File: src/rtl/pc_gen.sv
// Fetch program-counter generator: sequential advance on accepted fetches,
// prioritised redirects with a configurable post-redirect bubble.
module pc_gen #(
  parameter int          XLEN         = 64,
  parameter logic [63:0] RESET_PC     = 64'h0000_0000_8000_0000,
  parameter int          INST_BYTES   = 4,
  parameter int          N_REDIR      = 3,
  parameter int          REDIR_BUBBLE = 1,
  parameter int          CNT_W        = 32
) (
  input  logic                     clock,
  input  logic                     reset,
  input  logic [N_REDIR-1:0]       redir_valid,
  input  logic [N_REDIR*XLEN-1:0]  redir_target,
  input  logic                     fetch_ready,
  output logic                     fetch_valid,
  output logic [XLEN-1:0]          fetch_pc,
  output logic [N_REDIR-1:0]       redir_sel,
  output logic [CNT_W-1:0]         redir_cnt
);

  localparam int BW = (REDIR_BUBBLE > 1) ? $clog2(REDIR_BUBBLE) : 1;
  localparam logic [BW-1:0] BUB_INIT = (REDIR_BUBBLE > 0) ? BW'(REDIR_BUBBLE - 1) : BW'(0);
  localparam logic [XLEN-1:0] ALIGN_MASK = ~(XLEN'(INST_BYTES - 1));
  localparam logic [XLEN-1:0] PC_INIT = XLEN'(RESET_PC);
  localparam logic [N_REDIR-1:0] ONE_HOT0 = N_REDIR'(1);

  typedef enum logic [1:0] {
    BOOT   = 2'd0,
    RUN    = 2'd1,
    BUBBLE = 2'd2
  } state_t;

  state_t               state_r;
  logic [BW-1:0]        bubble_cnt_r;
  logic [N_REDIR-1:0]   win_onehot_s;
  logic [XLEN-1:0]      win_target_s;
  logic                 redir_any_s;

  // Lowest-index redirect channel wins; scanning downward lets it overwrite.
  always_comb begin
    win_onehot_s = {N_REDIR{1'b0}};
    win_target_s = {XLEN{1'b0}};
    redir_any_s  = |redir_valid;
    for (int i = N_REDIR - 1; i >= 0; i--) begin
      win_onehot_s = redir_valid[i] ? (ONE_HOT0 << i) : win_onehot_s;
      win_target_s = redir_valid[i] ? redir_target[i*XLEN +: XLEN] : win_target_s;
    end
  end

  // PC state machine; fetch_valid is registered as "next state is RUN".
  always_ff @(posedge clock) begin
    if (reset) begin
      state_r      <= BOOT;
      fetch_pc     <= PC_INIT;
      fetch_valid  <= 1'b0;
      redir_sel    <= {N_REDIR{1'b0}};
      redir_cnt    <= {CNT_W{1'b0}};
      bubble_cnt_r <= BW'(0);
    end else if (redir_any_s) begin
      // A redirect kills any simultaneous handshake in every state.
      fetch_pc     <= win_target_s & ALIGN_MASK;
      redir_sel    <= win_onehot_s;
      redir_cnt    <= redir_cnt + CNT_W'(1);
      bubble_cnt_r <= BUB_INIT;
      if (REDIR_BUBBLE > 0) begin
        state_r     <= BUBBLE;
        fetch_valid <= 1'b0;
      end else begin
        state_r     <= RUN;
        fetch_valid <= 1'b1;
      end
    end else begin
      case (state_r)
        BOOT: begin
          state_r     <= RUN;
          fetch_valid <= 1'b1;
        end
        RUN: begin
          fetch_valid <= 1'b1;
          if (fetch_valid && fetch_ready) begin
            fetch_pc <= fetch_pc + XLEN'(INST_BYTES);
          end else begin
            fetch_pc <= fetch_pc;
          end
        end
        BUBBLE: begin
          if (bubble_cnt_r == BW'(0)) begin
            state_r     <= RUN;
            fetch_valid <= 1'b1;
          end else begin
            bubble_cnt_r <= bubble_cnt_r - BW'(1);
            fetch_valid  <= 1'b0;
          end
        end
        default: begin
          state_r     <= BOOT;
          fetch_valid <= 1'b0;
        end
      endcase
    end
  end

endmodule

File: config.mk
export PLATFORM = asap7
export DESIGN_NAME = pc_gen
export DESIGN_NICKNAME = d
export VERILOG_FILES = /design/src/rtl/pc_gen.sv
export SDC_FILE = /design/constraint.sdc
export NUM_CORES = 1
export LEC_CHECK = 0
export ABC_AREA = 1
export BUFFER_PORTS_ARGS = -buffer_cell BUFx2_ASAP7_75t_R
export CAP_MARGIN = 20
export CORE_ASPECT_RATIO = 1.75
export CORE_MARGIN = 1
export CORE_UTILIZATION = 35
export CORNER = WC
export DETAILED_ROUTE_END_ITERATION = 10
export SLEW_MARGIN = 20
export SYNTH_ARGS = -nofsm -noshare
export SYNTH_HDL_FRONTEND = slang
export SYNTH_SLANG_ARGS = --single-unit
File: constraint.sdc
# times in ps, capacitances in fF
create_clock -name clock -period 508 [get_ports clock]
set_input_delay 25.4 -clock clock [delete_from_list [all_inputs] [get_ports clock]]
set_output_delay 25.4 -clock clock [all_outputs]
set_load 1 [all_outputs]
==> results of run 1 <==
[repair_timing]
| action | 4_1_cts | 5_1_grt |
|---|---|---|
| gates resized for setup | 0 | 0 |
| hold endpoints to repair | 37 | 0 |
| hold buffers | 37 | 0 |
[through the flow]
stage	utilization [%]	setup slack (ps)	hold slack (ps)	cell area, µm²	instances
4_1_cts	43.57	43.84	5.268	157.7	1668
5_1_grt	43.57	24.91	4.737	157.7	1668
3_3_place_gp	42.12	54.57	74.87	152.5	1615
3_5_place_dp	42.12	50.27	74.09	152.5	1615
2_1_floorplan	-	104.2	45.20	128.6	1179
6_report	43.57	42.36	7.259	157.7	1668
[worst min-delay path by stage]
stage | start | endpoint | slack [ps] | cells past startpoint
floorplan | redir_target[145] | fetch_pc[17] | 45 | 2
global placement | redir_target[173] | fetch_pc[45] | 75 | 3
detailed placement | redir_target[177] | fetch_pc[49] | 74 | 3
CTS | redir_target[107] | fetch_pc[43] | 5 | 4
global route | redir_target[104] | fetch_pc[40] | 5 | 4
finish | redir_target[103] | fetch_pc[39] | 7 | 4
[where the power goes]
group	switching, mW	total, mW	internal [mW]
registers	0.0160	0.212	0.195
logic	0.0585	0.120	0.0603
clock network	0.0655	0.138	0.0720
[logic make-up (layout without fill, tap and decap cells)]
family,count (synthesis),after routing
other cells,1,2
buf+inv,190,493
xor+xnor,3,3
simple gates,578,578
flops,100,100
compound gates,306,306
[layout make-up]
type,count,area [µm²]
multi-input combinational,887,88.97
sequential,100,29.16
inverter,131,5.832
fill,2047,204.3
tie,2,0.08748
clock inverter,2,0.1458
tap,186,5.424
timing repair buffer,346,25.73
clock buffer,14,2.377
[worst max-delay path, delay by kind of cell (launching register included)]
kind,cells,cell delay (ps)
AND/OR/NAND/NOR,7,308
flip-flops,1,106
AO/OA/AOI/OAI,2,40
[routing by layer]
layer / vias up / track usage (%) / share of wire [%]
M1: 4438 / - / -
M2: 5842 / 19.58 / 32
M3: 601 / 24.17 / 53
M4: 159 / 2.911 / 8.9
M5: 0 / 4.170 / 5.9
M6: 0 / 0 / 0
M7: - / 0 / 0
[cells in the final DEF (no fill, tap or decap), types with 20 or more instances in the layout]
master / count
NAND2x1: 221
BUFx2: 334
AND3x1: 34
DFFHQNx1: 100
AND2x2: 60
AND4x1: 20
OR3x1: 21
OA21x2: 20
NOR2x1: 181
AOI21x1: 96
INVx1: 125
AO21x1: 110
AOI211x1: 40
[flip-flops by register name (all words and copies together), names as in the netlist]
signal       cells
redir_cnt       32
fetch_valid      1
fetch_pc        62
state_r          2
redir_sel        3
==> out/results.ini, run 1 <==
[run_status]
status=finished, final reports clean

[floorplan]
die_h_um=27.35
fp-row-count=93
initial_core_util_pct=35.50
ios=298
fp.dieW_um=16.49
coreArea_um2=362.0
die_area_um2=450.9

[timing]
timing_hold_violations_final=0
max_freq_mhz=2148
tightest_slew_ps=222.8
period_needed_ps=465.6
clock_skew_ps=5.704
timing.final.crit_share_pct=91.66
slew_violations=0
setup_tns_ps=0
slew_headroom_pct=30.39
setup_viol=0
rsz0062_at_grt=no

[placed_design]
dpl.hpwl_um=3222
port_buffers=289
globalplace.congestion=0.5998

[synthesis]
yosysTopAreaCell=DFFHQNx1
synthArstFlopShare_pct=0
yosys-top-cells-area=DFFHQNx1 23%, NAND2x1 15%, NOR2x1 12%
synth_area_per_cell_um2=0.1091
synthFlopType=DFFHQNx1
synth-adder-area-share_pct=0
synth_top_cells_by_count=221 x NAND2x1, 181 x NOR2x1, 126 x INVx1, 110 x AO21x1, 100 x DFFHQNx1
synth_top_cell_area_share_pct=22.69
yosysUniqueCellTypes=34
yosys_warnings=1
yosys_register_bits=100
ys_seq_area_share_pct=22.69
synth_xor_area_share_pct=0.3743
syn_area_um2=128.5
synth_compound_area_share_pct=27.28
yosys.cell_count.top_type=NAND2x1
synth_cells=1178
synth_comb_area_leader=simple AND/OR/NAND/NOR gates
synth-simple-area-share_pct=41.56

[drt]
first_iter_violations=130
drcViolationCount=0
vias_per_cell=6.619
routed_wl_um=3952
route.m3.wl_um=2108
antenna_left=0
drt-m2-wl_um=1257
route.vias.total=11040
wl_m4_um=352
avgRoutedWirePerCell_um=2.369
first_pass_iters=4

[cts]
cts_buffers=9
tritoncts=done
cts_sinks=100
clk_latency_ps=82
cts.clk_slew.worst_paths_ps=29
cts_setup_buffers=0
cts-root-buf=BUFx8
clk_path_buf_depth=2
h-tree-depth=3

[critical_path]
reg2reg_slack_ps=42
endpoint_kind=flip-flop
r2r_start=fetch_pc[3]
path_class=reg -> reg
crit_path_top_delay_cell=DFFHQNx1
rr_endpoint=fetch_pc[54]
endpoint=fetch_pc[54]
cp_cell_sequence=NOR2x2, NAND2x2, NOR2x2, NAND2x2, NOR2x1, NAND2x1, AOI21x1, NAND2x1, AOI21x1
critPathMaxFanout=8
crit_required_ps=583
startpoint_type=flip-flop
max_stage_delay_ps=106
critPathLaunch=fetch_pc[3]
reg2reg_depth=9
cp.arrival_ps=540

[global_routing]
grt_max_degree=72
grt_pass1_wl_um=5824
grt_pass1_vias=10880
grt-ovfl-total=0
track_usage_pct=10.56

[final_layout]
nNetsFinal=1675
n_antenna_cell=0
drive_above_1_share_pct=32.32
syn_to_final_growth_pct=22.71

[worst_hold_path]
worstHoldPathType=in -> reg

[power]
p_total_uw=469.4
leakage_nw=1718
powerDensity_nw_per_um2=2976
peakVddDrop_mv=1.551

[flow_run]
maxCapViolCount=0

Note: power is estimated with default switching activity, not from simulation.
==> inputs of run 2 (changes only) <==
CELL_PAD_IN_SITES_DETAIL_PLACEMENT = 1   (was unset)
CELL_PAD_IN_SITES_GLOBAL_PLACEMENT = 2   (was unset)
CORE_UTILIZATION = 32   (was 35)
GPL_TIMING_DRIVEN = 1   (was unset)
PLACE_DENSITY_LB_ADDON = 0.1   (was unset)
==> run 2 against run 1 <==
Compared with the run above: combinational power about the same; count of clock-buffer cells in the layout fell by 3; register-to-register slack got worse by 2 ps; total power is 0.63% lower; flip-flop and latch count is the same; global-route usage shrank 0.23 points; clock power is essentially flat; design area rose by 0.15%; via count fell by 2.1%; critical path depth stayed put; largest cell class unchanged; non-clock buffer count increased by 4; clock skew rose by 1.6 ps.
==> out/results.ini, run 2 (synthesis results as in run 1) <==
[drt]
first_pass_iters=4
route.vias.total=10810
first_iter_violations=148
routed_wl_um=4211
vias_per_cell=6.440
drcViolationCount=0
antenna_left=0
avgRoutedWirePerCell_um=2.508

[power]
peakVddDrop_mv=1.215
leakage_nw=1716
powerDensity_nw_per_um2=2953

[floorplan]
ios=298
die_h_um=28.51
fp-row-count=97
die_area_um2=489.0
initial_core_util_pct=32.46
coreArea_um2=396.0
fp.dieW_um=17.15

[final_layout]
multiInputGateArea_um2=88.97
drive_above_1_share_pct=32.46
n_antenna_cell=0
seq_area_um2=29.16
largest_register_ffs=62
layout_common_cells=338 x BUFx2, 221 x NAND2x1, 181 x NOR2x1, 125 x INVx1, 110 x AO21x1
final_area_um2=158.0
nFillCells=2799
largest_register=fetch_pc
top_regs=fetch_pc: 62 flops, redir_cnt: 32 flops, redir_sel: 3 flops
nNetsFinal=1679
syn_to_final_growth_pct=22.89
final_common_cell=BUFx2

[critical_path]
critPathMaxFanout=8
cp_cell_sequence=NOR2x2, NAND2x2, NOR2x2, NAND2x2, NOR2x1, NAND2x1, AOI21x1, NAND2x1, AOI21x1
cp.arrival_ps=544
worst-path-buf-inv=0
startpoint_type=flip-flop
critPathTopFamily=simple AND/OR/NAND/NOR gates
endpoint_kind=flip-flop
max_stage_delay_ps=107
crit_required_ps=584
path_class=reg -> reg
crit_path_top_delay_cell=DFFHQNx1

[cts]
cts.clk_slew.worst_paths_ps=31
h-tree-depth=3
clk_latency_ps=85
cts_sinks=100
clk_path_buf_depth=2
cts_buffers=9
cts-root-buf=BUFx8
tritoncts=done
cts_resized=0

[global_routing]
track_usage_pct=10.33
grt_max_degree=71
grt_pass1_wl_um=6262
grt-ovfl-total=0
grt_pass1_vias=11440

[placed_design]
dpl.hpwl_um=3507
dpl_cell_area_um2=152.8
globalplace.congestion=0.5809
port_buffers=289

[worst_hold_path]
worstHoldPathType=in -> reg

[timing]
slew_headroom_pct=30.89
rsz0062_at_grt=no
clock_skew_ps=7.280
timing.final.crit_share_pct=92.05
period_needed_ps=467.6
max_freq_mhz=2139
tightest_slew_ps=221.1
setup_tns_ps=0
timing_hold_violations_final=0
setup_viol=0
slew_violations=0

[flow_run]
maxCapViolCount=0

[run_status]
status=finished, final reports clean

run 2: final cells by class:
cell class | instances | area share, %
Clock buffer | 11 | 1.255
Tie cell | 2 | 0.05538
Inverter | 131 | 3.692
Tap cell | 194 | 3.581
Sequential cell | 100 | 18.46
Multi-Input combinational cell | 887 | 56.32
Timing Repair Buffer | 350 | 16.39
Clock inverter | 4 | 0.2400
run 2: final timing paths:
path	endpoint	cells after the start	slack (ps)	startpoint
worst min register to register	redir_cnt[4]	1	87	redir_cnt[4]
worst max register to register	fetch_pc[54]	9	40	fetch_pc[3]
worst max-delay path	fetch_pc[54]	9	40	fetch_pc[3]
worst min-delay path	fetch_pc[36]	4	5	redir_target[100]
run 2: metal layers:
metal	wire, µm	global-route usage, %
M7	0	0
M3	2398	25.33
M2	1352	17.41
M5	204	3.596
M4	255	3.055
M6	0	0
run 2: through the flow:
step           utilization [%]  power [mW]  hold slack (ps)  worst slack [ps]  cells
3_3_place_gp             38.58      0.3352            67.94             47.24   1625
6_report                 39.89      0.4665            4.979             40.39   1679
2_1_floorplan                -      0.2903            45.20             104.2   1179
5_1_grt                  39.89      0.4836           0.9104             22.48   1679
4_1_cts                  39.89      0.4720            1.334             38.64   1679
3_5_place_dp             38.58      0.3359            68.36             46.14   1625
run 2: where the power goes:
part	internal (mW)	switching (mW)	total, mW
Clock	0.0638	0.0715	0.135
Sequential	0.195	0.0153	0.211
Combinational	0.0602	0.0587	0.120
Total	0.319	0.146	0.466
run 2: worst min-delay path, delay by kind of cell:
| kind | cells | cell delay [ps] |
|---|---|---|
| buffers and inverters | 1 | 23 |
| AO/OA/AOI/OAI | 3 | 63 |
run 2: timing repair:
action / CTS / global route
endpoints found under the hold margin: 38 / 0
setup buffers: 0 / 0
endpoints found under the setup margin: 0 / 0
hold buffers: 39 / 0
==> inputs of run 3 (changes only) <==
CORE_UTILIZATION = 34   (was 32)
clock period = 600 ps   (was 508 ps; I/O delays follow)
==> run 3 against run 2 <==
Compared with the run above: die area decreased by 5.3%; setup slack gained 91 ps; final cell count down 0.71%; first-iteration DRC count decreased by 28%; sequential power decreased by 15%; via count up 0.49%; register-to-register slack gained 91 ps; maximum frequency is 0.29% lower; critical path depth unchanged; core utilization increased by 2.5 points; hold slack gained 4.3 ps; critical endpoint is now fetch_pc[53]; largest power group unchanged.
==> out/results.ini, run 3 (synthesis results as in run 1) <==
[cts]
cts_sinks=100
clk_path_buf_depth=2
cts_setup_buffers=0
cts.clk_slew.worst_paths_ps=31
clk_latency_ps=84
cts_buffers=9
tritoncts=done
h-tree-depth=3
cts-root-buf=BUFx8

[drt]
first_pass_iters=4
wl_m4_um=226
routed_wl_um=4161
route.vias.total=10870
route.m3.wl_um=2348
drcViolationCount=0
first_iter_violations=106
avgRoutedWirePerCell_um=2.496
antenna_left=0
vias_per_cell=6.518
drt-m2-wl_um=1383

[global_routing]
grt_pass1_wl_um=6199
grt-ovfl-total=0
grt_max_degree=76
grt_pass1_vias=11250
track_usage_pct=10.85

[placed_design]
globalplace.congestion=0.5938
dpl.hpwl_um=3466
port_buffers=289
dpl_cell_area_um2=152.4

[timing]
timing.final.crit_share_pct=78.16
max_freq_mhz=2132
clock_skew_ps=6.678
timing_hold_violations_final=0
period_needed_ps=468.9
slew_violations=0
setup_viol=0
slew_headroom_pct=33.70
setup_tns_ps=0
tightest_slew_ps=212.2
rsz0062_at_grt=no

[power]
powerDensity_nw_per_um2=2472
peakVddDrop_mv=1.076
leakage_nw=1713
p_total_uw=389.0

[floorplan]
die_h_um=27.72
fp-row-count=94
die_area_um2=462.8
initial_core_util_pct=34.61
fp.dieW_um=16.70
ios=298
coreArea_um2=371.4

[final_layout]
syn_to_final_growth_pct=22.43
multiInputGateArea_um2=88.97
layout_common_cells=334 x BUFx2, 221 x NAND2x1, 181 x NOR2x1, 125 x INVx1, 110 x AO21x1
nNetsFinal=1674
drive_above_1_share_pct=32.18
largest_register=fetch_pc
n_antenna_cell=0
final_common_cell=BUFx2
top_regs=fetch_pc: 62 flops, redir_cnt: 32 flops, redir_sel: 3 flops
largest_register_ffs=62
seq_area_um2=29.16
final_area_um2=157.4
nFillCells=2667

[critical_path]
crit_required_ps=676
critPathMaxFanout=5
path_class=reg -> reg
endpoint_kind=flip-flop
startpoint_type=flip-flop
cp.arrival_ps=545

[run_status]
status=finished, final reports clean

[flow_run]
maxCapViolCount=0

[worst_hold_path]
worstHoldPathType=in -> reg

[run 3: changes by cell type in the layout (fill, tap and decap cells not counted)]
cell | before | now
BUFx2 | 338 | 334
BUFx5 | 3 | 0
BUFx4f | 0 | 2
INVx3 | 3 | 1
BUFx6f | 2 | 3
INVx5 | 0 | 1
INVx6 | 2 | 1
[run 3: worst paths after layout]
kind	start	to	slack, ps	cells past startpoint
worst max-delay path	fetch_pc[3]	fetch_pc[53]	131	9
worst min-delay path	reset	redir_cnt[22]	9	3
worst max register to register	fetch_pc[3]	fetch_pc[53]	131	9
worst min register to register	redir_cnt[4]	redir_cnt[4]	87	1
[run 3: stage by stage]
step	worst slack, ps	hold WS, ps	instances	util, %
after global routing	107.9	5.337	1667	42.37
after CTS	126.4	4.523	1667	42.37
final	131.1	9.281	1667	42.37
after floorplan	196.2	49.80	1179	-
after detailed placement	86.08	78.74	1615	41.02
after global placement	93.36	78.11	1613	40.93
[run 3: layout make-up]
type | instances | area share (%)
Tap cell | 188 | 3.484
Inverter | 131 | 3.706
Clock buffer | 12 | 1.279
Clock inverter | 2 | 0.1390
Tie cell | 2 | 0.05559
Timing Repair Buffer | 345 | 16.27
Sequential cell | 100 | 18.53
Multi-Input combinational cell | 887 | 56.54
[run 3: metal layers]
metal / vias to the layer above / share of wire [%] / GRT usage (%)
M4: 163 / 5.4 / 2.909
M1: 4434 / - / -
M3: 414 / 56 / 26.32
M7: - / 0 / 0
M6: 0 / 0 / 0
M5: 2 / 4.9 / 3.564
M2: 5852 / 33 / 19.06
[run 3: what timing repair did]
item	in CTS	in global routing
gates resized for setup	0	0
hold buffers	38	0
setup endpoints to repair	0	0
hold endpoints to repair	43	0
[run 3: where the power goes]
group          internal (mW)  switching, mW
Combinational         0.0504         0.0481
Clock                 0.0520         0.0572
Sequential             0.165         0.0141
Total                  0.268          0.119
[run 3: critical path: stages (launching register included)]
cell and delay, ps:
DFFHQNx1 107, NOR2x2 43, NAND2x1 34, NOR2x1 44
NAND2x1 47, NOR2x1 58, NAND2x1 56, AOI21x1 24
NAND2x1 28, AOI21x1 16
